Note: the PDK is modified. The flow below ran on ASAP7 with modified .lib files, in which the cells' delays, pin capacitances and power were randomly rescaled. The results are therefore not those of the original ASAP7. The other PDK files (.lef, .gds, wire RC) are unchanged.

### src/rtl/vend_pkg.sv
// Shared types and constants for the vending dispense controller and its neighbours.
package vend_pkg;

  localparam int CREDIT_W      = 3;
  localparam int MAX_CREDIT_Q  = 6;
  localparam int QUARTER_CENTS = 25;

  typedef enum logic [2:0] {
    IDLE      = 3'd0,
    DISPENSE  = 3'd1,
    CHANGE_HI = 3'd2,
    CHANGE_LO = 3'd3,
    CLEAR     = 3'd4
  } state_e;

  function automatic int unsigned max3(input int unsigned a, input int unsigned b,
                                       input int unsigned c);
    int unsigned m;
    m = a;
    if (b > m) begin
      m = b;
    end else begin
      m = m;
    end
    if (c > m) begin
      m = c;
    end else begin
      m = m;
    end
    return m;
  endfunction

endpackage

### src/rtl/credit_decode.sv
// One-hot credit decode: index of the single set bit, or 0 with valid low when the
// input is not exactly one-hot.
module credit_decode
  import vend_pkg::*;
(
  input  logic [MAX_CREDIT_Q:0] q_i,
  output logic [CREDIT_W-1:0]   credit_o,
  output logic                  valid_o
);

  logic [CREDIT_W-1:0] ones_s;
  logic [CREDIT_W-1:0] idx_s;

  // count set bits and remember the last set index
  always_comb begin
    ones_s = 3'd0;
    idx_s  = 3'd0;
    for (int i = 0; i <= MAX_CREDIT_Q; i++) begin
      if (q_i[i]) begin
        ones_s = ones_s + 3'd1;
        idx_s  = CREDIT_W'(i);
      end else begin
        ones_s = ones_s;
        idx_s  = idx_s;
      end
    end
    valid_o = (ones_s == 3'd1);
    if (valid_o) begin
      credit_o = idx_s;
    end else begin
      credit_o = 3'd0;
    end
  end

endmodule

### src/rtl/vend_dispense_ctrl.sv
// Vend transaction sequencer: dispense strobe, one CHANGE pulse per returned quarter,
// then a single CLEAR back to the credit register. All outputs are registered.
module vend_dispense_ctrl #(
  parameter int unsigned PRICE_Q          = 32'd4,
  parameter int unsigned DISPENSE_CYCLES  = 32'd8,
  parameter int unsigned CHANGE_HI_CYCLES = 32'd4,
  parameter int unsigned CHANGE_LO_CYCLES = 32'd4
) (
  input  logic CLK,
  input  logic RST,
  input  logic Q0,
  input  logic Q1,
  input  logic Q2,
  input  logic Q3,
  input  logic Q4,
  input  logic Q5,
  input  logic Q6,
  input  logic VEND_REQ,
  input  logic COIN_RET,
  output logic DISPENSE,
  output logic CHANGE,
  output logic CLEAR,
  output logic BUSY,
  output logic DENY,
  output logic ONEHOT_ERR
);
  import vend_pkg::*;

  localparam int unsigned TMAX    = max3(DISPENSE_CYCLES, CHANGE_HI_CYCLES, CHANGE_LO_CYCLES);
  localparam int          TIMER_W = $clog2(TMAX + 32'd1);

  localparam logic [TIMER_W-1:0]  T_ZERO  = {TIMER_W{1'b0}};
  localparam logic [TIMER_W-1:0]  T_ONE   = TIMER_W'(32'd1);
  localparam logic [TIMER_W-1:0]  T_DISP  = TIMER_W'(DISPENSE_CYCLES);
  localparam logic [TIMER_W-1:0]  T_HI    = TIMER_W'(CHANGE_HI_CYCLES);
  localparam logic [TIMER_W-1:0]  T_LO    = TIMER_W'(CHANGE_LO_CYCLES);
  localparam logic [CREDIT_W-1:0] PRICE_C = CREDIT_W'(PRICE_Q);

  logic [CREDIT_W-1:0] credit_s;
  logic                valid_s;

  state_e              state_q, state_d;
  logic [TIMER_W-1:0]  timer_q, timer_d;
  logic [CREDIT_W-1:0] chg_q, chg_d;
  logic                deny_d;
  logic                dispense_d, change_d, clear_d, busy_d;
  logic                dispense_q, change_q, clear_q, busy_q, deny_q, onehot_err_q;

  credit_decode u_credit_decode (
    .q_i      ({Q6, Q5, Q4, Q3, Q2, Q1, Q0}),
    .credit_o (credit_s),
    .valid_o  (valid_s)
  );

  // state, timer and change-count registers
  always_ff @(posedge CLK) begin
    if (RST) begin
      state_q <= vend_pkg::IDLE;
      timer_q <= T_ZERO;
      chg_q   <= 3'd0;
    end else begin
      state_q <= state_d;
      timer_q <= timer_d;
      chg_q   <= chg_d;
    end
  end

  // next-state logic; requests are only looked at in IDLE
  always_comb begin
    state_d = state_q;
    timer_d = timer_q;
    chg_d   = chg_q;
    deny_d  = 1'b0;
    case (state_q)
      vend_pkg::IDLE: begin
        if (VEND_REQ && (credit_s >= PRICE_C)) begin
          chg_d   = credit_s - PRICE_C;
          timer_d = T_DISP;
          state_d = vend_pkg::DISPENSE;
        end else if (COIN_RET && (credit_s != 3'd0)) begin
          chg_d   = credit_s;
          timer_d = T_HI;
          state_d = vend_pkg::CHANGE_HI;
          deny_d  = VEND_REQ;
        end else begin
          deny_d  = VEND_REQ;
        end
      end
      vend_pkg::DISPENSE: begin
        if (timer_q == T_ONE) begin
          if (chg_q != 3'd0) begin
            timer_d = T_HI;
            state_d = vend_pkg::CHANGE_HI;
          end else begin
            timer_d = T_ZERO;
            state_d = vend_pkg::CLEAR;
          end
        end else begin
          timer_d = timer_q - T_ONE;
        end
      end
      vend_pkg::CHANGE_HI: begin
        if (timer_q == T_ONE) begin
          chg_d   = chg_q - 3'd1;
          timer_d = T_LO;
          state_d = vend_pkg::CHANGE_LO;
        end else begin
          timer_d = timer_q - T_ONE;
        end
      end
      vend_pkg::CHANGE_LO: begin
        if (timer_q == T_ONE) begin
          if (chg_q != 3'd0) begin
            timer_d = T_HI;
            state_d = vend_pkg::CHANGE_HI;
          end else begin
            timer_d = T_ZERO;
            state_d = vend_pkg::CLEAR;
          end
        end else begin
          timer_d = timer_q - T_ONE;
        end
      end
      vend_pkg::CLEAR: begin
        state_d = vend_pkg::IDLE;
      end
      default: begin
        state_d = vend_pkg::IDLE;
        timer_d = T_ZERO;
        chg_d   = 3'd0;
      end
    endcase
  end

  // Moore outputs decoded from the next state so the registered copies line up with state_q
  always_comb begin
    dispense_d = (state_d == vend_pkg::DISPENSE);
    change_d   = (state_d == vend_pkg::CHANGE_HI);
    clear_d    = (state_d == vend_pkg::CLEAR);
    busy_d     = (state_d != vend_pkg::IDLE);
  end

  // output registers
  always_ff @(posedge CLK) begin
    if (RST) begin
      dispense_q   <= 1'b0;
      change_q     <= 1'b0;
      clear_q      <= 1'b0;
      busy_q       <= 1'b0;
      deny_q       <= 1'b0;
      onehot_err_q <= 1'b0;
    end else begin
      dispense_q   <= dispense_d;
      change_q     <= change_d;
      clear_q      <= clear_d;
      busy_q       <= busy_d;
      deny_q       <= deny_d;
      onehot_err_q <= ~valid_s;
    end
  end

  assign DISPENSE   = dispense_q;
  assign CHANGE     = change_q;
  assign CLEAR      = clear_q;
  assign BUSY       = busy_q;
  assign DENY       = deny_q;
  assign ONEHOT_ERR = onehot_err_q;

endmodule

### config.mk
export PLATFORM = asap7
export DESIGN_NAME = vend_dispense_ctrl
export DESIGN_NICKNAME = d
export VERILOG_FILES = /design/src/rtl/vend_pkg.sv /design/src/rtl/credit_decode.sv /design/src/rtl/vend_dispense_ctrl.sv
export SDC_FILE = /design/constraint.sdc
export NUM_CORES = 1
export LEC_CHECK = 0
export BC_NLDM_LIB_FILES = /design/modified/asap7sc7p5t_AO_RVT_FF_nldm_211120.lib /design/modified/asap7sc7p5t_INVBUF_RVT_FF_nldm_220122.lib /design/modified/asap7sc7p5t_OA_RVT_FF_nldm_211120.lib /design/modified/asap7sc7p5t_SIMPLE_RVT_FF_nldm_211120.lib /design/modified/asap7sc7p5t_SEQ_RVT_FF_nldm_220123.lib
export BUFFER_PORTS_ARGS = -buffer_cell BUFx3_ASAP7_75t_R
export CORE_MARGIN = 0.5
export CORE_UTILIZATION = 30
export CORNER = BC
export CTS_CLUSTER_DIAMETER = 30
export DETAILED_ROUTE_END_ITERATION = 16
export GPL_TIMING_DRIVEN = 1
export REMOVE_ABC_BUFFERS = 1
export SYNTH_ARGS = -nofsm -noshare
export SYNTH_HDL_FRONTEND = slang
export SYNTH_SLANG_ARGS = --single-unit
### constraint.sdc
# times in ps, capacitances in fF
create_clock -name CLK -period 570 [get_ports CLK]
set_input_delay 114 -clock CLK [delete_from_list [all_inputs] [get_ports CLK]]
set_output_delay 114 -clock CLK [all_outputs]
set_load 3 [all_outputs]
### asap7_excerpts/config.mk
# Some lines of asap7/config.mk
# The design's config.mk overrides what is set with ?=.
export DONT_USE_CELLS          = *x1p*_ASAP7* *xp*_ASAP7*
export DONT_USE_CELLS          += SDF* ICG*
export IO_PLACER_H             ?= M4
export IO_PLACER_V             ?= M5
export PLACE_DENSITY ?= 0.60
export MIN_ROUTING_LAYER       ?= M2
export MIN_CLK_ROUTING_LAYER   ?= M4
export MAX_ROUTING_LAYER       ?= M7
### asap7_excerpts/tech.lef
# Some lines of asap7/lef/asap7_tech_1x_201209.lef
LAYER M1
  TYPE ROUTING ;
  DIRECTION VERTICAL ;
  PITCH 0.036 ;
  WIDTH 0.018 ;
END M1
LAYER M2
  TYPE ROUTING ;
  DIRECTION HORIZONTAL ;
  WIDTH 0.018 ;
  PITCH 0.045 0.036 ;
END M2
LAYER M3
  TYPE ROUTING ;
  DIRECTION VERTICAL ;
  PITCH 0.036 ;
  WIDTH 0.018 ;
END M3
LAYER M4
  TYPE ROUTING ;
  DIRECTION HORIZONTAL ;
  PITCH 0.048 ;
  WIDTH 0.024 ;
END M4
LAYER M5
  TYPE ROUTING ;
  DIRECTION VERTICAL ;
  PITCH 0.048 ;
  WIDTH 0.024 ;
END M5
LAYER M6
  TYPE ROUTING ;
  DIRECTION HORIZONTAL ;
  PITCH 0.064 ;
  WIDTH 0.032 ;
END M6
LAYER M7
  TYPE ROUTING ;
  DIRECTION VERTICAL ;
  PITCH 0.064 ;
  WIDTH 0.032 ;
  TYPE ROUTING ;
  DIRECTION VERTICAL ;
END M7
# Some lines of asap7/lef/asap7sc7p5t_28_R_1x_220121a.lef
SITE asap7sc7p5t
  CLASS CORE ;
  SIZE 0.054 BY 0.270 ;
END asap7sc7p5t
### asap7_excerpts/setRC.tcl
# Some lines of asap7/setRC.tcl
# Resistance in kohm and capacitance in fF, per um of wire. Final timing uses extracted values instead.
set_layer_rc -layer M2 -resistance 4.62311E-02 -capacitance 1.84542E-01
set_layer_rc -layer M3 -resistance 3.63251E-02 -capacitance 1.53955E-01
set_layer_rc -layer M4 -resistance 2.03083E-02 -capacitance 1.89434E-01
set_layer_rc -layer M5 -resistance 1.93005E-02 -capacitance 1.71593E-01
set_layer_rc -layer M6 -resistance 1.18619E-02 -capacitance 1.76146E-01
set_layer_rc -layer M7 -resistance 1.25311E-02 -capacitance 1.47030E-01
set_wire_rc -signal -resistance 3.23151E-02 -capacitance 1.73323E-01
set_wire_rc -clock -resistance 5.13971E-02 -capacitance 1.44549E-01
### asap7_excerpts/modified/cells.lib
/* modified .lib (not the original values) */
/* An excerpt, not the whole library; the values are the modified ones that the flow read. Cells:
   for some kinds of gate, the type with the most instances after synthesis (run 1). It also covers
   part of the worst setup path after layout (run 1). Some of that path's arcs have their delay
   table, with only the index points near the path's slews and loads. Further tables are examples,
   with their first few index points only. All files have the units and conditions of the first.
   Everything else is left out. */
/* /design/modified/asap7sc7p5t_AO_RVT_FF_nldm_211120.lib (modified) */
library (asap7sc7p5t_AO_RVT_FF_nldm_211120) {
  delay_model : table_lookup;
  capacitive_load_unit (1,ff);
  leakage_power_unit : "1pW";
  time_unit : "1ps";
  voltage_unit : "1V";
  nom_voltage : 0.77;
  lu_table_template (delay_template_7x7_x1) {
    variable_1 : input_net_transition;
    variable_2 : total_output_net_capacitance;
  }
  cell (AO21x1_ASAP7_75t_R) {
    area : 0.08748;
    leakage_power () {
      value : 43.468;
    }
    pin (Y) {
      direction : output;
      function : "(A1 * A2) + (B)";
    }
    pin (A1) {
      direction : input;
      capacitance : 0.638608;
      rise_capacitance : 0.638608;
      fall_capacitance : 0.629945;
    }
    pin (A2) {
      direction : input;
      capacitance : 0.653198;
      rise_capacitance : 0.653198;
      fall_capacitance : 0.653021;
    }
    pin (B) {
      direction : input;
      capacitance : 0.653497;
      rise_capacitance : 0.645623;
      fall_capacitance : 0.653497;
    }
  }
  cell (AOI211x1_ASAP7_75t_R) {
    area : 0.17496;
    pin (Y) {
      direction : output;
      function : "(!A1 * !B * !C) + (!A2 * !B * !C)";
      timing () {
        related_pin : "A2";
        timing_sense : negative_unate;
        timing_type : combinational;
        cell_rise (delay_template_7x7_x1) {
          index_1 ("10, 20");
          index_2 ("1.44, 2.88, 5.76, 11.52");
          values ( \
            "15.628, 22.1861, 35.0934, 60.7504", \
            "17.5334, 24.2647, 37.1831, 62.9307" \
          );
        }
      }
    }
    pin (A1) {
      direction : input;
      capacitance : 0.943243;
      rise_capacitance : 0.934313;
      fall_capacitance : 0.943243;
    }
    pin (A2) {
      direction : input;
      capacitance : 1.02691;
      rise_capacitance : 1.01062;
      fall_capacitance : 1.02691;
    }
    pin (B) {
      direction : input;
      capacitance : 1.00433;
      rise_capacitance : 0.987525;
      fall_capacitance : 1.00433;
    }
    pin (C) {
      direction : input;
      capacitance : 1.09147;
      rise_capacitance : 1.09147;
      fall_capacitance : 1.08977;
    }
  }
}
/* /design/modified/asap7sc7p5t_INVBUF_RVT_FF_nldm_220122.lib (modified) */
library (asap7sc7p5t_INVBUF_RVT_FF_nldm_211120) {
  lu_table_template (delay_template_7x7_x1) {
    variable_1 : input_net_transition;
    variable_2 : total_output_net_capacitance;
  }
  power_lut_template (power_template_7x7_x1) {
    variable_1 : input_transition_time;
    variable_2 : total_output_net_capacitance;
  }
  cell (BUFx2_ASAP7_75t_R) {
    area : 0.0729;
    leakage_power () {
      value : 44.3591;
    }
    pin (Y) {
      direction : output;
      function : "A";
    }
    pin (A) {
      direction : input;
      capacitance : 0.663598;
      rise_capacitance : 0.663598;
      fall_capacitance : 0.663212;
    }
  }
  cell (BUFx3_ASAP7_75t_R) {
    area : 0.08748;
    pin (Y) {
      direction : output;
      function : "A";
      timing () {
        related_pin : "A";
        timing_sense : positive_unate;
        timing_type : combinational;
        cell_fall (delay_template_7x7_x1) {
          index_1 ("5, 10, 20");
          index_2 ("5.76, 11.52");
          values ( \
            "17.3272, 22.3648", \
            "19.0159, 24.0555", \
            "22.2558, 27.3088" \
          );
        }
      }
    }
    pin (A) {
      direction : input;
      capacitance : 0.79754;
      rise_capacitance : 0.797371;
      fall_capacitance : 0.79754;
    }
  }
  cell (INVx1_ASAP7_75t_R) {
    area : 0.04374;
    leakage_power () {
      value : 21.2005;
    }
    pin (Y) {
      direction : output;
      function : "!A";
      timing () {
        related_pin : "A";
        timing_sense : negative_unate;
        timing_type : combinational;
        cell_rise (delay_template_7x7_x1) {
          index_1 ("5, 10");
          index_2 ("0.72, 1.44");
          values ( \
            "8.4943, 11.7241", \
            "10.9116, 14.4745" \
          );
        }
      }
      internal_power () {
        related_pin : "A";
        rise_power (power_template_7x7_x1) {
          index_1 ("5, 10, 20");
          index_2 ("0.72, 1.44");
          values ( \
            "0.216998, 0.223488", \
            "0.208932, 0.212838", \
            "0.21175, 0.213276" \
          );
        }
      }
    }
    pin (A) {
      direction : input;
      capacitance : 0.64953;
      rise_capacitance : 0.649494;
      fall_capacitance : 0.64953;
    }
  }
}
/* /design/modified/asap7sc7p5t_OA_RVT_FF_nldm_211120.lib (modified) */
library (asap7sc7p5t_OA_RVT_FF_nldm_211120) {
  lu_table_template (delay_template_7x7_x1) {
    variable_1 : input_net_transition;
    variable_2 : total_output_net_capacitance;
  }
  power_lut_template (power_template_7x7_x1) {
    variable_1 : input_transition_time;
    variable_2 : total_output_net_capacitance;
  }
  cell (OA21x2_ASAP7_75t_R) {
    area : 0.10206;
    leakage_power () {
      value : 88.7947;
    }
    pin (Y) {
      direction : output;
      function : "(A1 * B) + (A2 * B)";
      timing () {
        related_pin : "A2";
        timing_sense : positive_unate;
        timing_type : combinational;
        cell_rise (delay_template_7x7_x1) {
          index_1 ("10, 20");
          index_2 ("1.44, 2.88");
          values ( \
            "25.8845, 29.8453", \
            "30.1373, 34.0879" \
          );
        }
      }
      internal_power () {
        related_pin : "B";
        when : "(!A1 * A2)";
        rise_power (power_template_7x7_x1) {
          index_1 ("5, 10");
          index_2 ("1.44, 2.88, 5.76");
          values ( \
            "0.4422, 0.462664, 0.485468", \
            "0.430184, 0.44929, 0.473306" \
          );
        }
      }
    }
    pin (A1) {
      direction : input;
      capacitance : 0.636908;
      rise_capacitance : 0.628424;
      fall_capacitance : 0.636908;
    }
    pin (A2) {
      direction : input;
      capacitance : 0.667945;
      rise_capacitance : 0.667945;
      fall_capacitance : 0.667874;
    }
    pin (B) {
      direction : input;
      capacitance : 0.655411;
      rise_capacitance : 0.655411;
      fall_capacitance : 0.64813;
    }
  }
  cell (OA31x2_ASAP7_75t_R) {
    area : 0.2187;
    pin (Y) {
      direction : output;
      function : "(A1 * B1) + (A2 * B1) + (A3 * B1)";
      timing () {
        related_pin : "A1";
        timing_sense : positive_unate;
        timing_type : combinational;
        cell_rise (delay_template_7x7_x1) {
          index_1 ("40, 80");
          index_2 ("1.44, 2.88, 5.76");
          values ( \
            "48.1404, 52.3854, 59.3452", \
            "59.6065, 64.087, 71.4872" \
          );
        }
      }
    }
    pin (A1) {
      direction : input;
      capacitance : 1.00616;
      rise_capacitance : 0.987493;
      fall_capacitance : 1.00616;
    }
    pin (A2) {
      direction : input;
      capacitance : 1.0106;
      rise_capacitance : 0.994212;
      fall_capacitance : 1.0106;
    }
    pin (A3) {
      direction : input;
      capacitance : 1.19345;
      rise_capacitance : 1.19345;
      fall_capacitance : 1.19181;
    }
    pin (B1) {
      direction : input;
      capacitance : 0.572849;
      rise_capacitance : 0.572849;
      fall_capacitance : 0.565099;
    }
  }
}
/* /design/modified/asap7sc7p5t_SIMPLE_RVT_FF_nldm_211120.lib (modified) */
library (asap7sc7p5t_SIMPLE_RVT_FF_nldm_250407) {
  lu_table_template (delay_template_7x7) {
    variable_1 : input_net_transition;
    variable_2 : total_output_net_capacitance;
  }
  cell (AND2x2_ASAP7_75t_R) {
    area : 0.08748;
    pin (Y) {
      direction : output;
      function : "(A * B)";
      timing () {
        related_pin : "B";
        timing_sense : positive_unate;
        timing_type : combinational;
        cell_fall (delay_template_7x7) {
          index_1 ("10, 20, 40");
          index_2 ("1.44, 2.88");
          values ( \
            "16.6615, 19.0619", \
            "20.0835, 22.4675", \
            "25.2302, 27.765" \
          );
        }
      }
    }
    pin (A) {
      direction : input;
      capacitance : 0.689943;
      rise_capacitance : 0.689943;
      fall_capacitance : 0.676168;
    }
    pin (B) {
      direction : input;
      capacitance : 0.703953;
      rise_capacitance : 0.70289;
      fall_capacitance : 0.703953;
    }
  }
  cell (AND3x1_ASAP7_75t_R) {
    area : 0.08748;
    cell_leakage_power : 58.6789;
    leakage_power () {
      value : 58.6789;
    }
    pin (Y) {
      direction : output;
      function : "(A * B * C)";
    }
    pin (A) {
      direction : input;
      capacitance : 0.797053;
      rise_capacitance : 0.795955;
      fall_capacitance : 0.797053;
    }
    pin (B) {
      direction : input;
      capacitance : 0.747185;
      rise_capacitance : 0.747185;
      fall_capacitance : 0.733557;
    }
    pin (C) {
      direction : input;
      capacitance : 0.787409;
      rise_capacitance : 0.787409;
      fall_capacitance : 0.772843;
    }
  }
  cell (NAND2x1_ASAP7_75t_R) {
    area : 0.08748;
    cell_leakage_power : 62.7996;
    leakage_power () {
      value : 62.7996;
    }
    pin (Y) {
      direction : output;
      function : "(!A) + (!B)";
      timing () {
        related_pin : "A";
        timing_sense : negative_unate;
        timing_type : combinational;
        cell_rise (delay_template_7x7) {
          index_1 ("5, 10, 20");
          index_2 ("0.72, 1.44");
          values ( \
            "11.3998, 14.3431", \
            "13.8092, 16.7701", \
            "18.0726, 21.5956" \
          );
        }
      }
    }
    pin (A) {
      direction : input;
      capacitance : 1.30557;
      rise_capacitance : 1.30557;
      fall_capacitance : 1.26483;
    }
    pin (B) {
      direction : input;
      capacitance : 1.30747;
      rise_capacitance : 1.30552;
      fall_capacitance : 1.30747;
    }
  }
  cell (NOR2x1_ASAP7_75t_R) {
    area : 0.08748;
    cell_leakage_power : 35.3221;
    leakage_power () {
      value : 35.3221;
    }
    pin (Y) {
      direction : output;
      function : "(!A * !B)";
      timing () {
        related_pin : "A";
        timing_sense : negative_unate;
        timing_type : combinational;
        cell_rise (delay_template_7x7) {
          index_1 ("5, 10, 20");
          index_2 ("0.72, 1.44, 2.88");
          values ( \
            "6.72714, 8.60009, 12.2633", \
            "7.93548, 9.86821, 13.5498", \
            "9.49221, 11.7966, 15.8874" \
          );
        }
      }
    }
    pin (A) {
      direction : input;
      capacitance : 1.03497;
      rise_capacitance : 1.00011;
      fall_capacitance : 1.03497;
    }
    pin (B) {
      direction : input;
      capacitance : 1.04898;
      rise_capacitance : 1.04898;
      fall_capacitance : 1.04712;
    }
  }
  cell (OR3x1_ASAP7_75t_R) {
    area : 0.08748;
    cell_leakage_power : 44.4121;
    leakage_power () {
      value : 44.4121;
    }
    pin (Y) {
      direction : output;
      function : "(A) + (B) + (C)";
      timing () {
        related_pin : "C";
        timing_sense : positive_unate;
        timing_type : combinational;
        cell_fall (delay_template_7x7) {
          index_1 ("20, 40, 80");
          index_2 ("0.72, 1.44, 2.88");
          values ( \
            "28.5891, 31.8586, 37.3116", \
            "31.8545, 35.2319, 40.8424", \
            "36.9521, 40.4676, 46.2433" \
          );
        }
      }
    }
    pin (A) {
      direction : input;
      capacitance : 0.588326;
      rise_capacitance : 0.588326;
      fall_capacitance : 0.58722;
    }
    pin (B) {
      direction : input;
      capacitance : 0.551868;
      rise_capacitance : 0.541314;
      fall_capacitance : 0.551868;
    }
    pin (C) {
      direction : input;
      capacitance : 0.581641;
      rise_capacitance : 0.569847;
      fall_capacitance : 0.581641;
    }
  }
  cell (OR4x1_ASAP7_75t_R) {
    area : 0.10206;
    pin (Y) {
      direction : output;
      function : "(A) + (B) + (C) + (D)";
      timing () {
        related_pin : "B";
        timing_sense : positive_unate;
        timing_type : combinational;
        cell_fall (delay_template_7x7) {
          index_1 ("10, 20");
          index_2 ("0.72, 1.44, 2.88");
          values ( \
            "31.5978, 35.2785, 41.2957", \
            "34.3375, 38.009, 44.0291" \
          );
        }
      }
    }
    pin (A) {
      direction : input;
      capacitance : 0.591237;
      rise_capacitance : 0.591237;
      fall_capacitance : 0.589842;
    }
    pin (B) {
      direction : input;
      capacitance : 0.552281;
      rise_capacitance : 0.54193;
      fall_capacitance : 0.552281;
    }
    pin (C) {
      direction : input;
      capacitance : 0.551101;
      rise_capacitance : 0.539699;
      fall_capacitance : 0.551101;
    }
    pin (D) {
      direction : input;
      capacitance : 0.567399;
      rise_capacitance : 0.555003;
      fall_capacitance : 0.567399;
    }
  }
  cell (XNOR2x2_ASAP7_75t_R) {
    area : 0.16038;
    cell_leakage_power : 117.317;
    leakage_power () {
      value : 117.317;
    }
    pin (Y) {
      direction : output;
      function : "(A * B) + (!A * !B)";
      timing () {
        related_pin : "A";
        timing_sense : non_unate;
        timing_type : combinational;
        cell_rise (delay_template_7x7) {
          index_1 ("5, 10, 20");
          index_2 ("1.44, 2.88, 5.76");
          values ( \
            "21.5647, 23.9228, 28.1564", \
            "22.7663, 25.13, 29.3594", \
            "24.8694, 27.2301, 31.4704" \
          );
        }
      }
    }
    pin (A) {
      direction : input;
      capacitance : 0.995661;
      rise_capacitance : 0.989764;
      fall_capacitance : 0.995661;
    }
    pin (B) {
      direction : input;
      capacitance : 0.933193;
      rise_capacitance : 0.933193;
      fall_capacitance : 0.84476;
    }
  }
}
/* /design/modified/asap7sc7p5t_SEQ_RVT_FF_nldm_220123.lib (modified) */
library (asap7sc7p5t_SEQ_RVT_FF_nldm_220123) {
  lu_table_template (delay_template_7x7) {
    variable_1 : input_net_transition;
    variable_2 : total_output_net_capacitance;
  }
  power_lut_template (passive_power_template_7x1) {
    variable_1 : input_transition_time;
  }
  cell (DFFHQNx1_ASAP7_75t_R) {
    area : 0.2916;
    leakage_power () {
      value : 132.614;
    }
    pin (QN) {
      direction : output;
      function : "IQN";
      timing () {
        related_pin : "CLK";
        timing_sense : non_unate;
        timing_type : rising_edge;
        cell_rise (delay_template_7x7) {
          index_1 ("5, 10, 20");
          index_2 ("0.72, 1.44");
          values ( \
            "30.717, 33.7484", \
            "32.1483, 35.1436", \
            "34.4814, 37.5147" \
          );
        }
      }
    }
    pin (CLK) {
      direction : input;
      capacitance : 0.563771;
      rise_capacitance : 0.558845;
      fall_capacitance : 0.563771;
      internal_power () {
        when : "(!D * !QN)";
        fall_power (passive_power_template_7x1) {
          index_1 ("5, 10");
          values ( \
            "1.08031, 1.07159" \
          );
        }
      }
    }
    pin (D) {
      direction : input;
      capacitance : 0.671058;
      rise_capacitance : 0.671058;
      fall_capacitance : 0.668796;
    }
    ff (IQN,IQNN) {
      clocked_on : "CLK";
      next_state : "!D";
    }
  }
}
Results with the modified .lib:
* Word-level counts from Yosys, hierarchy flattened
Cells that the tools add are included.
Operators by class: equal/unequal tests 11, muxes and demuxes 30, add/sub/neg operators 9, reductions and logical operators 11, bitwise operators 4, magnitude comparators 1
Operator list (number):
- $mux 3 | 19
- $pmux 3 s3 | 2
- $mux 4 | 4
- $pmux 4 s4 | 1
- $add 3x1->3 const B | 5
- $eq 3x1->1 const B | 3
- $eq 3x2->1 const B | 3
- $reduce_bool 3->1 | 3
- $eq 3x3->1 const B | 2
- $reduce_or 3->1 | 2
- $eq 4x1->1 const B | 1
- $mux 2 | 2
- $not 1->1 | 4
- $sub 4x1->4 const B | 1
- $ge 3x3->1 const B | 1
- $logic_not 3->1 | 1
- $ne 3x3->1 const B | 1
- $reduce_and 3->1 | 1
- $sub 3x1->3 const B | 1
- $sub 3x3->3 const B | 1
- $add 1x1->2 const B | 1
- $logic_and 1x1->1 | 2
- $mux 1 | 2
- $ne 2x2->1 const B | 1
- 2 further kinds | 2
Storage, ports and cells: output and inout port bits 6, bits in registers 16

* Longest topological paths before layout
Gate-level depths: netlist (run 1).
depth in word-level cells 21, gate-level depth with buffers 6

* By module
Synthesis (run 1) repeated with hierarchy kept, for this count alone.
Second synthesis, totals: cell total of the unflattened synthesis 132, area, all modules 16.169 µm²
By module, submodules not included:
- vend_dispense_ctrl | cells each 99, times used 1, area an instance 12.743 µm², seq. area each 4.374 µm²
- credit_decode | cells each 33, times used 1, area an instance 3.426 µm², seq. area each 0.000 µm²

* Worst setup path after synthesis (run 1)
OpenSTA, ideal clock, no wires.
path type input to register, from input Q3, to register chg_q[0], path buffers 0, data required time 556.4 ps, cell stages on the path 6, slack 266.2 ps, arrival time 290.2 ps, library setup time 13.6 ps, cells stage by stage OR4x1 -> OR3x1 -> AND2x2 -> AOI211x1 -> OA31x2 -> OA21x2
On the way: longest elaborated chain between the ends 13, elaborated cells between the ends (all ways) 23, classes of those cells add/sub (4); order compare (1); eq/ne (2); mux (12); reduce/logical (4)
RTL lines:
- start, declared | RTL line vend_dispense_ctrl.sv:14 | input logic Q3,
- $mux 3 | RTL line credit_decode.sv:19 | if (q_i[i]) begin
- $add 3x1->3 | RTL line credit_decode.sv:20 | ones_s = ones_s + 3'd1;
- $mux 3 | RTL line credit_decode.sv:19
- $add 3x1->3 | RTL line credit_decode.sv:20
- $mux 3 | RTL line credit_decode.sv:19
- $add 3x1->3 | RTL line credit_decode.sv:20
- $mux 3 | RTL line credit_decode.sv:19
- $eq 3x1->1 | RTL line credit_decode.sv:27 | valid_o = (ones_s == 3'd1);
- $mux 3 * | RTL line credit_decode.sv:28 | if (valid_o) begin
- $ge 3x3->1 / $reduce_bool 3->1 (equally long branches) | RTL line vend_dispense_ctrl.sv:76, vend_dispense_ctrl.sv:80
- $logic_and 1x1->1, on equally long branches | RTL line vend_dispense_ctrl.sv:76, vend_dispense_ctrl.sv:80
- $ne 3x3->1 (no line) / $mux 3 (equally long branches)
- $reduce_and 3->1 (no line) / $pmux 3 s3 (equally long branches)
- end signal, assigned | RTL line vend_dispense_ctrl.sv:64 | chg_q <= chg_d;
- end, declared | RTL line vend_dispense_ctrl.sv:44 | logic [CREDIT_W-1:0] chg_q, chg_d;
Every way passes the cells marked *; elsewhere a longest branch is shown, timed or not. The select of a mux whose other input is x is not followed. A chain may end at the register's enable or synchronous reset.

* Worst setup path in the final report (run 1)
from input Q5, to register chg_q[1]
On the way: longest elaborated chain between the ends 9, elaborated cells between the ends (all ways) 17, classes of those cells add/sub (2); order compare (1); eq/ne (2); mux (8); reduce/logical (4)
RTL lines:
- start, declared | RTL line vend_dispense_ctrl.sv:16 | input logic Q5,
- $mux 3 | RTL line credit_decode.sv:19
- $add 3x1->3 | RTL line credit_decode.sv:20
- $mux 3 | RTL line credit_decode.sv:19
- $eq 3x1->1 | RTL line credit_decode.sv:27
- $mux 3 * | RTL line credit_decode.sv:28
- $ge 3x3->1 / $reduce_bool 3->1 (equally long branches) | RTL line vend_dispense_ctrl.sv:76, vend_dispense_ctrl.sv:80
- $logic_and 1x1->1, on equally long branches | RTL line vend_dispense_ctrl.sv:76, vend_dispense_ctrl.sv:80
- $ne 3x3->1 (no line) / $mux 3 (equally long branches)
- $reduce_and 3->1 (no line) / $pmux 3 s3 (equally long branches)
Marked as above.

* Cells and area after synthesis (run 1), for the excerpt's cell types
Cells by type:
- INVx1 | number 17, area of all instances 0.744 µm²
- DFFHQNx1 | number 15, area of all instances 4.374 µm²
- OA21x2 | number 8, area of all instances 0.816 µm²
- AND3x1 | number 8, area of all instances 0.700 µm²
- NOR2x1 | number 7, area of all instances 0.612 µm²
- AND2x2 | number 6, area of all instances 0.525 µm²
- AO21x1 | number 6, area of all instances 0.525 µm²
- NAND2x1 | number 6, area of all instances 0.525 µm²
- OR3x1 | number 5, area of all instances 0.437 µm²
- AOI211x1 | number 4, area of all instances 0.700 µm²
- XNOR2x2 | number 4, area of all instances 0.642 µm²
- OA31x2 | number 2, area of all instances 0.437 µm²
- OR4x1 | number 2, area of all instances 0.204 µm²
- BUFx2 | number 2, area of all instances 0.146 µm²
- BUFx3 | number 1, area of all instances 0.087 µm²
- types not in the excerpt (19) | number 35, area of all instances 4.666 µm²
- total | number 128, area of all instances 16.140 µm²

* Worst setup path after layout (run 1), arc by arc
Loads are pin plus wire capacitance. Wire resistance can move a delay away from a plain table lookup.
Launch: path type input to register, arrival at the input port 114.0 ps
Arc by arc:
- BUFx3 | pins A -> Y, edges fall -> fall, wire delay to the input 0.1 ps, input transition 0.2 ps, fanout 6, load 6.87 fF, arc delay 16.4 ps
- OR4x1 | pins B -> Y, edges fall -> fall, wire delay to the input 0.7 ps, input transition 16.2 ps, fanout 2, load 2.41 fF, arc delay 40.9 ps
- OR3x1 | pins C -> Y, edges fall -> fall, wire delay to the input 0.2 ps, input transition 24.3 ps, fanout 1, load 0.73 fF, arc delay 29.3 ps
- AND2x2 | pins B -> Y, edges fall -> fall, wire delay to the input 0.0 ps, input transition 11.0 ps, fanout 3, load 2.78 fF, arc delay 19.1 ps
- AOI211x1 | pins A2 -> Y, edges fall -> rise, wire delay to the input 0.3 ps, input transition 11.6 ps, fanout 3, load 2.98 fF, arc delay 22.8 ps
- OA31x2 | pins A1 -> Y, edges rise -> rise, wire delay to the input 0.4 ps, input transition 54.5 ps, fanout 1, load 0.81 fF, arc delay 50.4 ps
- OA21x2 | pins A2 -> Y, edges rise -> rise, wire delay to the input 0.1 ps, input transition 13.3 ps, fanout 1, load 0.82 fF, arc delay 25.6 ps
At the end point: arrival time 320.3 ps, data required time 596.1 ps, slack 275.8 ps

Results with the modified .lib:
==> impl_summary.log, run 1 <==
[metrics] sequential cell area fraction in the yosys report: 0.271
[metrics] chain of cells forming the critical path: BUFx3 -> OR4x1 -> OR3x1 -> AND2x2 -> AOI211x1 -> OA31x2 -> OA21x2
[metrics] routed vias: about 1200
[metrics] total setup buffers inserted after CTS: 0
[metrics] post-synthesis sequential element count: 15
[metrics] Tightest Pin Transition: approximately 99 ps
[metrics] Sequential cell area: 4.37 sq um
[metrics] number of library cell types mapped by synthesis: 34
[metrics] Post-Syn Area per Cell: 0.126 sq um
[metrics] most common library cell in the layout ignoring fill and taps: INVx1_ASAP7_75t_R
[metrics] M3 wire len: ~150 microns
[metrics] number of buffers inserted by port buffering: 16
[metrics] total number of nets in the final design: 157
[metrics] capturing element type of the critical path: register
[metrics] Hold EP: timer_q[2]$_SDFFE_PP0P_
[metrics] HPWL after DPL: 235 microns
[metrics] global-route wire length before repair: 499 microns
[metrics] pin count of the biggest net entering global routing: 13
[metrics] start point of the worst min-delay path: timer_q[2]$_SDFFE_PP0P_
[metrics] largest fanout of any net on the critical path: 6
[metrics] Power Internal: 0.000101 W
[metrics] overall die height: between 8 and 9 microns
[metrics] Vias per Instance: between 5 and 6
[metrics] run status: finished clean
[metrics] number of fill cells in the layout: 269
[metrics] arrival time at the worst endpoint: 320 ps
[metrics] highest-count cells in the layout ignoring fill and taps: INVx1_ASAP7_75t_R (18), BUFx3_ASAP7_75t_R (16), DFFHQNx1_ASAP7_75t_R (15)
[metrics] top metal layer carrying routed signals: M5
[metrics] Bufs and invs on worst path: 1
[metrics] number of failing setup endpoints in the final timing report: 0
[metrics] quantity of hold-fixing buffers added after cts: 0
[metrics] Seq pwr share: 0.494
[metrics] count of synthesis-stage warnings from yosys: 1
[metrics] number of cells on the worst reg-to-reg path: 5
[metrics] worst clock skew: 2.40 ps
[metrics] final antenna diode count: 0
[metrics] number of cells on the worst hold path: 1
[metrics] M2 wire length: 116 microns
[metrics] TritonCTS buffer count: 3
[metrics] synthesis-to-finish area growth: 18.6%
[metrics] horizontal die dimension: 8.33 microns
[metrics] category of the critical setup timing path: in -> reg
[metrics] TritonRoute pass-1 iters: 3
[metrics] final design area excluding fillers: 19.1 sq um
[metrics] setup total negative slack: 0 ps
[metrics] setup repair after global routing missed its margin: false
[metrics] clock tree sinks: 15
[metrics] cell area after placement: 18.9 sq um
[metrics] clock latency on the worst-skew pair: 35 ps
[metrics] Max Freq: approximately 3400 MHz
[metrics] routed len/inst: 1.46 microns
[metrics] beginning of the worst register-to-register path: state_q[2]$_SDFF_PP0_
[metrics] DP Worst Slack: 236 ps
[metrics] power density of the placed cells: 7160 nW/um^2
[metrics] required time reported for the critical path endpoint: 596 ps
[metrics] path class of the lowest-slack min-delay path: reg -> reg
[metrics] number of standard cells after synthesis: 128
[metrics] Static Leakage: 8.93 nW
[metrics] setup slack, reg-to-reg: ~330 ps
[metrics] final count of hold timing violations: 0
[metrics] Worst path max stage delay: 50 ps
[metrics] clock input transition at the sequential cells of the worst setup and hold paths: 22 ps
[metrics] core utilization of the finished layout: 0.360
[metrics] Setup crit start kind: primary input
[metrics] post-layout min period: 294 ps
[metrics] number of pins exceeding their max-slew limit in the final report: 0
[metrics] post-detailed-routing wire length: 290 microns
[metrics] starting density of the core: 0.304
[metrics] fraction of layout cells with a size suffix above 1: 0.386
[metrics] slew margin rel.: 0.691
[metrics] clock share of power: 0.171
[metrics] H-Tree Depth: 1
[metrics] number of violations of the max-capacitance limit: 0
[metrics] reported net switching power: 0.0000364 W
[metrics] routed length on M4: 13 microns
[metrics] initial drt markers: 7
[metrics] area of the die: 69.5 sq um
[metrics] count of boundary I/O pins: 17
[metrics] worst r2r dst: chg_q[1]$_SDFFE_PP0P_
[metrics] final std cells w/o fill: 199
[metrics] clock root buffer master: BUFx2_ASAP7_75t_R
[metrics] highest-delay cell along the critical path: OA31x2_ASAP7_75t_R
[metrics] share of the clock period used by the worst path after layout: 0.516
[metrics] DRC Markers: 0
[metrics] family with the most delay on the worst path: compound AO/OA/AOI/OAI gates
[metrics] core area: 53.1 sq um
[metrics] global route total overflow: 0
[metrics] combined area of all synthesized cells: 16.1 sq um
[metrics] maximum vdd drop: 0.901 mV
[metrics] number of global-route vias before repair: 1199
[metrics] buffer levels on the longest clock path: 2
[metrics] switching power share of the total: 0.266
[metrics] number of cells in the design after placement: ~200
[metrics] global router's overall resource usage: 0.0566
[metrics] ANT nets after route: 0
[metrics] multi-input combinational cell area: 10.7 sq um
[metrics] post-cts repair resize count: 0
[metrics] TritonCTS clock tree: built
[metrics] routability-driven placement congestion ratio: roughly 0.50
[metrics] worst-case setup margin in the final layout: 276 ps
[metrics] Core Rows: 27
[metrics] Logic pwr share: 0.335
worst max path at each step:
| stage | start | endpoint | slack, ps | cells after the start |
|---|---|---|---|---|
| 2_1_floorplan | Q3 | chg_q[0]$_SDFFE_PP0P_ | 263 | 6 |
| 3_3_place_gp | Q4 | chg_q[0]$_SDFFE_PP0P_ | 237 | 7 |
| 3_5_place_dp | Q5 | chg_q[1]$_SDFFE_PP0P_ | 236 | 7 |
| 4_1_cts | Q5 | chg_q[1]$_SDFFE_PP0P_ | 276 | 7 |
| 5_1_grt | Q5 | chg_q[1]$_SDFFE_PP0P_ | 273 | 7 |
| 6_report | Q5 | chg_q[1]$_SDFFE_PP0P_ | 276 | 7 |
power groups by stage:
| stage | clock (W) | combinational (W) | sequential, W |
|---|---|---|---|
| 2_1_floorplan | 0 | 0.0000369 | 0.0000698 |
| 3_5_place_dp | 0 | 0.0000459 | 0.0000702 |
| 6_report | 0.0000234 | 0.0000459 | 0.0000677 |
| 5_1_grt | 0.0000254 | 0.0000474 | 0.0000680 |
| 3_3_place_gp | 0 | 0.0000456 | 0.0000701 |
| 4_1_cts | 0.0000239 | 0.0000460 | 0.0000678 |
Yosys cell counts:
| cell | number | area, sq um |
|---|---|---|
| OAI22x1_ASAP7_75t_R | 1 | 0.146 |
| AOI211x1_ASAP7_75t_R | 4 | 0.700 |
| AND5x2_ASAP7_75t_R | 1 | 0.292 |
| INVx1_ASAP7_75t_R | 17 | 0.744 |
| XNOR2x2_ASAP7_75t_R | 4 | 0.642 |
| NAND3x2_ASAP7_75t_R | 1 | 0.292 |
| XNOR2x1_ASAP7_75t_R | 2 | 0.350 |
| INVx3_ASAP7_75t_R | 1 | 0.0729 |
| OA211x2_ASAP7_75t_R | 6 | 0.700 |
| OA31x2_ASAP7_75t_R | 2 | 0.437 |
| AO32x1_ASAP7_75t_R | 3 | 0.350 |
| AOI22x1_ASAP7_75t_R | 2 | 0.292 |
| BUFx2_ASAP7_75t_R | 2 | 0.146 |
| INVx2_ASAP7_75t_R | 1 | 0.0583 |
| BUFx3_ASAP7_75t_R | 1 | 0.0875 |
| AO31x2_ASAP7_75t_R | 1 | 0.233 |
| AOI21x1_ASAP7_75t_R | 3 | 0.350 |
| NAND2x1_ASAP7_75t_R | 6 | 0.525 |
| DFFHQNx1_ASAP7_75t_R | 15 | 4.37 |
| OAI21x1_ASAP7_75t_R | 2 | 0.233 |
| OR2x4_ASAP7_75t_R | 1 | 0.117 |
| AND2x2_ASAP7_75t_R | 6 | 0.525 |
| OR4x1_ASAP7_75t_R | 2 | 0.204 |
| OA22x2_ASAP7_75t_R | 1 | 0.146 |
| OA21x2_ASAP7_75t_R | 8 | 0.816 |
| AND3x2_ASAP7_75t_R | 1 | 0.102 |
| AND3x1_ASAP7_75t_R | 8 | 0.700 |
| NOR3x1_ASAP7_75t_R | 1 | 0.160 |
| AO21x1_ASAP7_75t_R | 6 | 0.525 |
| AND4x1_ASAP7_75t_R | 3 | 0.306 |
| NOR2x1_ASAP7_75t_R | 7 | 0.612 |
| OR3x1_ASAP7_75t_R | 5 | 0.437 |
| AND4x2_ASAP7_75t_R | 3 | 0.350 |
| AND5x1_ASAP7_75t_R | 1 | 0.117 |
registers in the layout (all words and copies together) (netlist names):
name,count
BUSY,1
CHANGE,1
DENY,1
DISPENSE,1
ONEHOT_ERR,1
chg_q,3
state_q,3
timer_q,4
area by class of cell:
class                      count  area share
clock buffer                   3      0.0114
clock inverter                 1     0.00228
inverter                      19      0.0457
multi-input combinational     91       0.557
sequential                    15       0.228
tap                           54      0.0823
timing repair buffer          16      0.0731
per-stage QoR:
stage	hold slack (ps)	total power, W
floorplan	47.9	0.000107
global placement	50.6	0.000116
detailed placement	51.1	0.000116
CTS	52.2	0.000138
global route	54.0	0.000141
finish	51.5	0.000137
metal layers:
| metal | up-vias | global-route usage |
|---|---|---|
| M1 | 492 | - |
| M2 | 655 | 0.115 |
| M3 | 34 | 0.123 |
| M4 | 9 | 0.0146 |
| M5 | 0 | 0.0190 |
| M6 | 0 | 0 |
| M7 | - | 0 |
logic make-up (layout without fill, tap and decap cells):
family | count (synthesis) | after routing | share of synthesized area
XOR/XNOR | 6 | 6 | 0.0614
flip-flops | 15 | 15 | 0.271
AND/OR/NAND/NOR | 46 | 46 | 0.294
buffers and inverters | 22 | 39 | 0.0687
AO/OA/AOI/OAI | 39 | 39 | 0.305
No activity file was read; power rests on OpenSTA's default activity.
==> run 2, diff against run 1 <==
--- a/config.mk
+++ b/config.mk
@@ -5,6 +5,7 @@
 export SDC_FILE = /design/constraint.sdc
 export NUM_CORES = 1
 export LEC_CHECK = 0
+export ABC_AREA = 1
 export BC_NLDM_LIB_FILES = /design/modified/asap7sc7p5t_AO_RVT_FF_nldm_211120.lib /design/modified/asap7sc7p5t_INVBUF_RVT_FF_nldm_220122.lib /design/modified/asap7sc7p5t_OA_RVT_FF_nldm_211120.lib /design/modified/asap7sc7p5t_SIMPLE_RVT_FF_nldm_211120.lib /design/modified/asap7sc7p5t_SEQ_RVT_FF_nldm_220123.lib
 export BUFFER_PORTS_ARGS = -buffer_cell BUFx3_ASAP7_75t_R
 export CORE_MARGIN = 0.5
==> constraint.sdc (replaced) <==
# times in ps, capacitances in fF
create_clock -name CLK -period 250 [get_ports CLK]
set_input_delay 50 -clock CLK [delete_from_list [all_inputs] [get_ports CLK]]
set_output_delay 50 -clock CLK [all_outputs]
set_load 3 [all_outputs]
Results with the modified .lib:
==> run 2 against run 1 <==
  * Die area rose by 3.7%
  * Sequential share of layout area decreased by 2.3 points
  * Register-to-register slack got worse by 300 ps
  * Via count shrank 4.1%
  * Critical path depth up 1
  * Cell count grew 14%
  * Sequential power up 110%
  * Synthesized area grew 4.2%
  * Cell area increased by 11%
  * Combinational power is 80% higher
  * Non-clock buffer count up 12
  * Largest cell class unchanged
==> impl_summary.log, run 2 <==
[metrics] DP Worst Slack: -4.70 ps (was 236 ps)
[metrics] TritonCTS buffer count: 3 (unchanged)
[metrics] routed len/inst: 1.09 microns (was 1.46 microns)
[metrics] most used flip-flop cell after synthesis: DFFHQNx1_ASAP7_75t_R (unchanged)
[metrics] post-cts repair resize count: 0 (unchanged)
[metrics] routed vias: 1141 (was 1190)
[metrics] number of pins exceeding their max-slew limit in the final report: 0 (unchanged)
[metrics] global router's overall resource usage: 0.0501 (was 0.0566)
[metrics] Max Freq: 4440 MHz
[metrics] routability-driven placement congestion ratio: 0.508 (was 0.502)
[metrics] overall die height: 8.49 microns (was 8.33 microns)
[metrics] H-Tree Depth: 1 (unchanged)
[metrics] global-route wire length before repair: 450 microns (was 499 microns)
[metrics] number of failing setup endpoints in the final timing report: 0 (unchanged)
[metrics] clock root buffer master: BUFx2_ASAP7_75t_R (unchanged)
[metrics] highest-count cells in the layout ignoring fill and taps: NOR2x1_ASAP7_75t_R (27), BUFx3_ASAP7_75t_R (27), INVx1_ASAP7_75t_R (19) (was INVx1_ASAP7_75t_R (18), BUFx3_ASAP7_75t_R (16), DFFHQNx1_ASAP7_75t_R (15))
[metrics] TritonCTS clock tree: built (unchanged)
[metrics] global route total overflow: 0 (unchanged)
[metrics] total number of nets in the final design: 185 (was 157)
[metrics] pin count of the biggest net entering global routing: 12 (was 13)
[metrics] number of cells in the design after placement: 223 (was 195)
[metrics] TritonRoute pass-1 iters: 4 (was 3)
[metrics] area of the die: 72.0 sq um (was 69.5 sq um)
[metrics] max reg flops: 4 (unchanged)
[metrics] slew margin rel.: 0.862 (was 0.691)
[metrics] worst slack on hold paths: 27.4 ps (was 51.5 ps)
[metrics] quantity of hold-fixing buffers added after cts: 0 (unchanged)
[metrics] number of buffers inserted by port buffering: 16 (unchanged)
[metrics] HPWL after DPL: 218 microns (was 235 microns)
[metrics] Largest regs: timer_q (4), chg_q (3), state_q (3) (unchanged)
[metrics] ANT nets after route: 0 (unchanged)
[metrics] Vias per Instance: 5.03 (was 5.98)
[metrics] largest fanout of any net on the critical path: 4 (was 6)
[metrics] worst clock skew: 2.71 ps (was 2.40 ps)
[metrics] total setup buffers inserted after CTS: 0 (unchanged)
[metrics] final antenna diode count: 0 (unchanged)
[metrics] Core Rows: 27 (unchanged)
[metrics] capturing element type of the critical path: register (unchanged)
[metrics] dominant cell type by area after synthesis: DFFHQNx1_ASAP7_75t_R (unchanged)
[metrics] Bufs and invs on worst path: 1 (unchanged)
[metrics] chain of cells forming the critical path: AND2x2 -> AND3x1 -> INVx2 -> OA21x2 -> OA21x2 -> AO21x1 -> NOR2x1 -> AOI21x1 (was BUFx3 -> OR4x1 -> OR3x1 -> AND2x2 -> AOI211x1 -> OA31x2 -> OA21x2)
[metrics] maximum vdd drop: 2.50 mV (was 0.901 mV)
[metrics] clock input transition at the sequential cells of the worst setup and hold paths: 24 ps (was 22 ps)
[metrics] initial drt markers: 16 (was 7)
[metrics] share of the clock period used by the worst path after layout: 0.901
[metrics] core area: 53.9 sq um (was 53.1 sq um)
[metrics] horizontal die dimension: 8.49 microns (was 8.33 microns)
[metrics] number of violations of the max-capacitance limit: 0 (unchanged)
[metrics] power density of the placed cells: 14800 nW/um^2 (was 7160 nW/um^2)
[metrics] count of synthesis-stage warnings from yosys: 1 (unchanged)
[metrics] final std cells w/o fill: 227 (was 199)
[metrics] family with the most delay on the worst path: compound AO/OA/AOI/OAI gates (unchanged)
[metrics] number of library cell types mapped by synthesis: 23 (was 34)
[metrics] setup repair after global routing missed its margin: false (unchanged)
[metrics] required time reported for the critical path endpoint: 275 ps (was 596 ps)
[metrics] share of synthesized flip-flops with an asynchronous set or reset: 0 (unchanged)
[metrics] post-layout min period: 225 ps
[metrics] number of standard cells after synthesis: 142 (was 128)
[metrics] post-synthesis sequential element count: 15 (unchanged)
[metrics] DRC Markers: 0 (unchanged)
[metrics] path class of the lowest-slack min-delay path: in -> reg (was reg -> reg)
[metrics] sequential cell area fraction in the yosys report: 0.260 (was 0.271)
[metrics] arrival time at the worst endpoint: 250 ps (was 320 ps)
[metrics] highest-delay cell along the critical path: DFFHQNx1_ASAP7_75t_R (was OA31x2_ASAP7_75t_R)
[metrics] Synth area leaders: DFFHQNx1_ASAP7_75t_R (26%), NOR2x1_ASAP7_75t_R (14%), NOR3x1_ASAP7_75t_R (8.6%), AND2x2_ASAP7_75t_R (5.7%), AND3x1_ASAP7_75t_R (5.2%) (was DFFHQNx1_ASAP7_75t_R (27%), OA21x2_ASAP7_75t_R (5.1%), INVx1_ASAP7_75t_R (4.6%), AND3x1_ASAP7_75t_R (4.3%), AOI211x1_ASAP7_75t_R (4.3%))
[metrics] most frequent cell after synthesis: NOR2x1_ASAP7_75t_R (was INVx1_ASAP7_75t_R)
[metrics] post-detailed-routing wire length: 248 microns (was 290 microns)
[metrics] Post-Syn Area per Cell: 0.118 sq um (was 0.126 sq um)
[metrics] routed length on M4: 14 microns (was 13 microns)
[metrics] top-area cell type share of the netlist area: 0.260 (was 0.271)
[metrics] run status: finished clean (unchanged)
[metrics] M2 wire length: 104 microns (was 116 microns)
[metrics] number of global-route vias before repair: 1169 (was 1199)
[metrics] Static Leakage: 10.2 nW (was 8.93 nW)
[metrics] most frequent cells after synthesis: NOR2x1_ASAP7_75t_R (27), INVx1_ASAP7_75t_R (19), DFFHQNx1_ASAP7_75t_R (15) (was INVx1_ASAP7_75t_R (17), DFFHQNx1_ASAP7_75t_R (15), AND3x1_ASAP7_75t_R (8), OA21x2_ASAP7_75t_R (8), NOR2x1_ASAP7_75t_R (7))
[metrics] category of the critical setup timing path: reg -> reg (was in -> reg)
[metrics] synthesis-to-finish area growth: 26.5% (was 18.6%)
[metrics] combined area of all synthesized cells: 16.8 sq um (was 16.1 sq um)
[metrics] largest register by flop count: timer_q (unchanged)
[metrics] worst-case setup margin in the final layout: 24.7 ps (was 276 ps)
[metrics] final count of hold timing violations: 0 (unchanged)
[metrics] Tightest Pin Transition: 44.1 ps (was 99.0 ps)
[metrics] buffer levels on the longest clock path: 2 (unchanged)
[metrics] fraction of layout cells with a size suffix above 1: 0.393 (was 0.386)
[metrics] count of boundary I/O pins: 17 (unchanged)
[metrics] clock tree sinks: 15 (unchanged)
[metrics] clock latency on the worst-skew pair: 35 ps (about the same)
[metrics] Top cell by count, worst path: OA21x2_ASAP7_75t_R
[metrics] starting density of the core: 0.312 (was 0.304)
[metrics] Setup crit start kind: register (was primary input)
[metrics] Worst path max stage delay: 43 ps (was 50 ps)
[metrics] M3 wire len: 124 microns (was 153 microns)
## run 2: final timing paths
path	slack [ps]	end	from	cells after the start
worst max-delay path	25	BUSY$_SDFF_PP0_	timer_q[1]$_SDFFE_PP0P_	8
worst min-delay path	27	DENY$_SDFF_PP0_	VEND_REQ	2
worst max register to register	25	BUSY$_SDFF_PP0_	timer_q[1]$_SDFFE_PP0P_	8
worst min register to register	59	chg_q[2]$_SDFFE_PP0P_	chg_q[2]$_SDFFE_PP0P_	3
## run 2: worst register-to-register path, stage by stage, from the launching register on
cell                  delay (ps)
DFFHQNx1_ASAP7_75t_R          43
AND2x2_ASAP7_75t_R            22
AND3x1_ASAP7_75t_R            22
INVx2_ASAP7_75t_R             22
OA21x2_ASAP7_75t_R            32
OA21x2_ASAP7_75t_R            25
AO21x1_ASAP7_75t_R            25
NOR2x1_ASAP7_75t_R            13
AOI21x1_ASAP7_75t_R           12
## run 2: power breakdown
group / switching, W / internal [W]
clock: 0.0000334 / 0.0000539
sequential: 0.00000309 / 0.000142
combinational: 0.0000388 / 0.0000439
total: 0.0000753 / 0.000240
## run 2: per-layer routing
layer,up-vias,track usage,part of all wire
M1,514,-,-
M2,577,0.112,0.42
M3,41,0.104,0.50
M4,9,0.0102,0.056
M5,0,0.0150,0.020
M6,0,0,0
M7,-,0,0
## run 2: final cells by class
type | instances | area (sq um)
clock buffer | 4 | 0.452
fill | 251 | 32.6
inverter | 26 | 1.25
multi-input combinational | 100 | 11.1
sequential | 15 | 4.37
tap | 54 | 1.57
timing repair buffer | 28 | 2.51
## run 2: cell families (layout without fill, tap and decap cells)
group,count (synthesis),count (layout),synth area share
simple gates,66,66,0.419
compound gates,29,29,0.192
flops,15,15,0.260
xor+xnor,5,5,0.0494
buf+inv,27,58,0.0789
## run 2: stage by stage
step | util | power [W] | area (sq um) | setup TNS (ps)
floorplan | - | 0.000211 | 16.8 | 0
global placement | 0.386 | 0.000234 | 20.8 | -10.8
detailed placement | 0.386 | 0.000234 | 20.8 | -22.7
CTS | 0.395 | 0.000317 | 21.3 | 0
global route | 0.395 | 0.000322 | 21.3 | 0
finish | 0.395 | 0.000315 | 21.3 | 0
==> run 3, diff against run 2 <==
--- a/config.mk
+++ b/config.mk
@@ -13,7 +13,8 @@
 export CORNER = BC
 export CTS_CLUSTER_DIAMETER = 30
 export DETAILED_ROUTE_END_ITERATION = 16
-export GPL_TIMING_DRIVEN = 1
+export GPL_TIMING_DRIVEN = 0
+export HOLD_SLACK_MARGIN = 3.0
 export REMOVE_ABC_BUFFERS = 1
 export SYNTH_ARGS = -nofsm -noshare
 export SYNTH_HDL_FRONTEND = slang
==> constraint.sdc (replaced) <==
# times in ps, capacitances in fF
create_clock -name CLK -period 190 [get_ports CLK]
set_input_delay 38 -clock CLK [delete_from_list [all_inputs] [get_ports CLK]]
set_output_delay 38 -clock CLK [all_outputs]
set_load 3 [all_outputs]
Results with the modified .lib:
==> run 3 against run 2 <==
  * The flow now finishes with violations (setup timing)
  * Power up 22%
  * Register-to-register slack worse by 37 ps
  * Die area is the same
  * Non-clock buffer count grew 8
  * Sequential cell count stayed put
  * Sequential power increased by 32%
  * First-iteration DRC count is 19% lower
  * Count of clock-buffer cells in the layout fell by 1
  * Core utilization up 4.4 points
  * Cell area increased by 11%
==> impl_summary.log, run 3 (synthesis results as in run 2) <==
[metrics] Max Freq: 4950 MHz (was 4440 MHz)
[metrics] global route total overflow: 0 (unchanged)
[metrics] area of the die: 72.0 sq um (unchanged)
[metrics] TritonCTS clock tree: built (unchanged)
[metrics] number of pins exceeding their max-slew limit in the final report: 0 (unchanged)
[metrics] category of the critical setup timing path: reg -> reg (unchanged)
[metrics] most common library cell in the layout ignoring fill and taps: BUFx3_ASAP7_75t_R
[metrics] starting density of the core: 0.312 (unchanged)
[metrics] fraction of layout cells with a size suffix above 1: 0.503 (was 0.393)
[metrics] run status: complete, but fails checks (was finished clean)
[metrics] buffer levels on the longest clock path: 2 (unchanged)
[metrics] horizontal die dimension: 8.49 microns (unchanged)
[metrics] Top cell by count, worst path: OA21x2_ASAP7_75t_R (unchanged)
[metrics] arrival time at the worst endpoint: 228 ps (was 250 ps)
[metrics] Static Leakage: 12.0 nW (was 10.2 nW)
[metrics] share of the clock period used by the worst path after layout: 1.06 (was 0.901)
[metrics] slew margin rel.: 0.857 (was 0.862)
[metrics] Tightest Pin Transition: 45.7 ps (was 44.1 ps)
[metrics] multi-input combinational cell area: 12.3 sq um (was 11.1 sq um)
[metrics] clock share of power: 0.183 (was 0.277)
[metrics] Vias per Instance: 5.15 (was 5.03)
[metrics] switching power share of the total: 0.267 (was 0.239)
[metrics] Worst path max stage delay: 46 ps (was 43 ps)
[metrics] Largest regs: timer_q (4), chg_q (3), state_q (3) (unchanged)
[metrics] clock input transition at the sequential cells of the worst setup and hold paths: 22 ps (was 24 ps)
[metrics] overall die height: 8.49 microns (unchanged)
[metrics] routed vias: 1211 (was 1141)
[metrics] routability-driven placement congestion ratio: 0.497 (was 0.508)
[metrics] final antenna diode count: 0 (unchanged)
[metrics] TritonRoute pass-1 iters: 3 (was 4)
[metrics] Logic pwr share: 0.321 (was 0.262)
[metrics] violated checks: setup timing
[metrics] max reg flops: 4 (unchanged)
[metrics] highest-count cells in the layout ignoring fill and taps: BUFx3_ASAP7_75t_R (28), NOR2x1_ASAP7_75t_R (22), INVx1_ASAP7_75t_R (17) (was NOR2x1_ASAP7_75t_R (27), BUFx3_ASAP7_75t_R (27), INVx1_ASAP7_75t_R (19))
[metrics] largest fanout of any net on the critical path: 4 (unchanged)
[metrics] total number of nets in the final design: 193 (was 185)
[metrics] post-layout min period: 202 ps (was 225 ps)
[metrics] clock tree sinks: 15 (unchanged)
[metrics] chain of cells forming the critical path: INVx2 -> AND3x4 -> INVx5 -> OA21x2 -> OA21x2 -> AO21x2 -> NOR2x1 -> AOI21x1 (was AND2x2 -> AND3x1 -> INVx2 -> OA21x2 -> OA21x2 -> AO21x1 -> NOR2x1 -> AOI21x1)
[metrics] number of failing setup endpoints in the final timing report: 11 (was 0)
[metrics] setup repair after global routing missed its margin: true (was false)
[metrics] largest register by flop count: timer_q (unchanged)
[metrics] number of global-route vias before repair: 1194 (was 1169)
[metrics] required time reported for the critical path endpoint: 215 ps (was 275 ps)
[metrics] clock latency on the worst-skew pair: 35 ps (about the same)
[metrics] global-route wire length before repair: 482 microns (was 450 microns)
[metrics] routed len/inst: 1.15 microns (was 1.09 microns)
[metrics] H-Tree Depth: 1 (unchanged)
[metrics] number of violations of the max-capacitance limit: 0 (unchanged)
[metrics] setup total negative slack: -113 ps (was 0 ps)
[metrics] HPWL after DPL: 208 microns (was 218 microns)
[metrics] core area: 53.9 sq um (unchanged)
[metrics] number of fill cells in the layout: 258 (was 251)
[metrics] Sequential cell area: 4.37 sq um (unchanged)
[metrics] final count of hold timing violations: 0 (unchanged)
[metrics] path class of the lowest-slack min-delay path: in -> reg (unchanged)
[metrics] count of boundary I/O pins: 17 (unchanged)
[metrics] clock root buffer master: BUFx2_ASAP7_75t_R (unchanged)
[metrics] final std cells w/o fill: 235 (was 227)
[metrics] pin count of the biggest net entering global routing: 12 (unchanged)
[metrics] number of cells in the design after placement: 211 (was 223)
[metrics] worst-case setup margin in the final layout: -12.2 ps (was 24.7 ps)
[metrics] highest-delay cell along the critical path: DFFHQNx1_ASAP7_75t_R (unchanged)
[metrics] post-detailed-routing wire length: 270 microns (was 248 microns)
[metrics] quantity of hold-fixing buffers added after cts: 0 (unchanged)
[metrics] Core Rows: 27 (unchanged)
[metrics] DRC Markers: 0 (unchanged)
[metrics] reported net switching power: 0.000103 W (was 0.0000753 W)
[metrics] capturing element type of the critical path: register (unchanged)
[metrics] TritonCTS buffer count: 3 (unchanged)
[metrics] Seq pwr share: 0.496 (was 0.461)
[metrics] worst clock skew: 2.29 ps (was 2.71 ps)
[metrics] power density of the placed cells: 16300 nW/um^2 (was 14800 nW/um^2)
[metrics] global router's overall resource usage: 0.0528 (was 0.0501)
[metrics] maximum vdd drop: 3.95 mV (was 2.50 mV)
[metrics] initial drt markers: 13 (was 16)
[metrics] Power Internal: 0.000283 W (was 0.000240 W)
[metrics] ANT nets after route: 0 (unchanged)
[metrics] synthesis-to-finish area growth: 40.6% (was 26.5%)
[metrics] number of buffers inserted by port buffering: 16 (unchanged)
[metrics] Setup crit start kind: register (unchanged)
[run 3: per-layer routing]
| metal | vias to the layer above | wire length, microns | GRT usage |
|---|---|---|---|
| M7 | - | 0 | 0 |
| M6 | 0 | 0 | 0 |
| M4 | 6 | 21 | 0.0215 |
| M1 | 526 | - | - |
| M2 | 632 | 109 | 0.115 |
| M3 | 47 | 137 | 0.112 |
| M5 | 0 | 3 | 0.00499 |
[run 3: what timing repair did]
action,CTS,global route
gates resized for setup,32,8
endpoints found under the setup margin,12,12
gates cloned,0,0
pin swaps,19,9
setup buffers,16,4
[run 3: critical path: cells and delay by family (launching register included)]
kind | cells | cell delay, ps
compound gates | 4 | 83
flops | 1 | 46
buf+inv | 2 | 27
simple gates | 2 | 36
[run 3: cell type report]
cell class / count / area share
Timing Repair Buffer: 36 / 0.157
Multi-Input combinational cell: 100 / 0.521
Inverter: 26 / 0.0598
Tap cell: 54 / 0.0665
Sequential cell: 15 / 0.185
Clock inverter: 1 / 0.00185
Clock buffer: 3 / 0.00924
[run 3: power groups by stage]
| stage | logic, W | registers [W] | clock network (W) |
|---|---|---|---|
| after floorplan | 0.0000798 | 0.000198 | 0 |
| after global routing | 0.000128 | 0.000192 | 0.0000747 |
| after detailed placement | 0.000101 | 0.000198 | 0 |
| after global placement | 0.000101 | 0.000198 | 0 |
| after CTS | 0.000122 | 0.000191 | 0.0000711 |
| final | 0.000124 | 0.000191 | 0.0000707 |
[run 3: final timing paths]
kind | from | to | slack [ps] | cells past startpoint
max reg2reg | timer_q[0]$_SDFFE_PP0P_ | BUSY$_SDFF_PP0_ | -12 | 8
max | timer_q[0]$_SDFFE_PP0P_ | BUSY$_SDFF_PP0_ | -12 | 8
min reg2reg | chg_q[2]$_SDFFE_PP0P_ | chg_q[2]$_SDFFE_PP0P_ | 60 | 3
min | VEND_REQ | DENY$_SDFF_PP0_ | 16 | 2
[run 3: per-stage QoR]
stage               setup slack, ps  cell area [sq um]  hold WS, ps   util  power (W)
floorplan                     -45.5               16.8         34.3      -   0.000278
global route                  -19.6               23.7         15.7  0.439   0.000394
finish                        -12.2               23.7         16.3  0.439   0.000386
detailed placement            -76.7               19.7         55.3  0.366   0.000299
CTS                           -14.7               23.1         16.2  0.428   0.000384
global placement              -75.0               19.7         54.9  0.366   0.000299
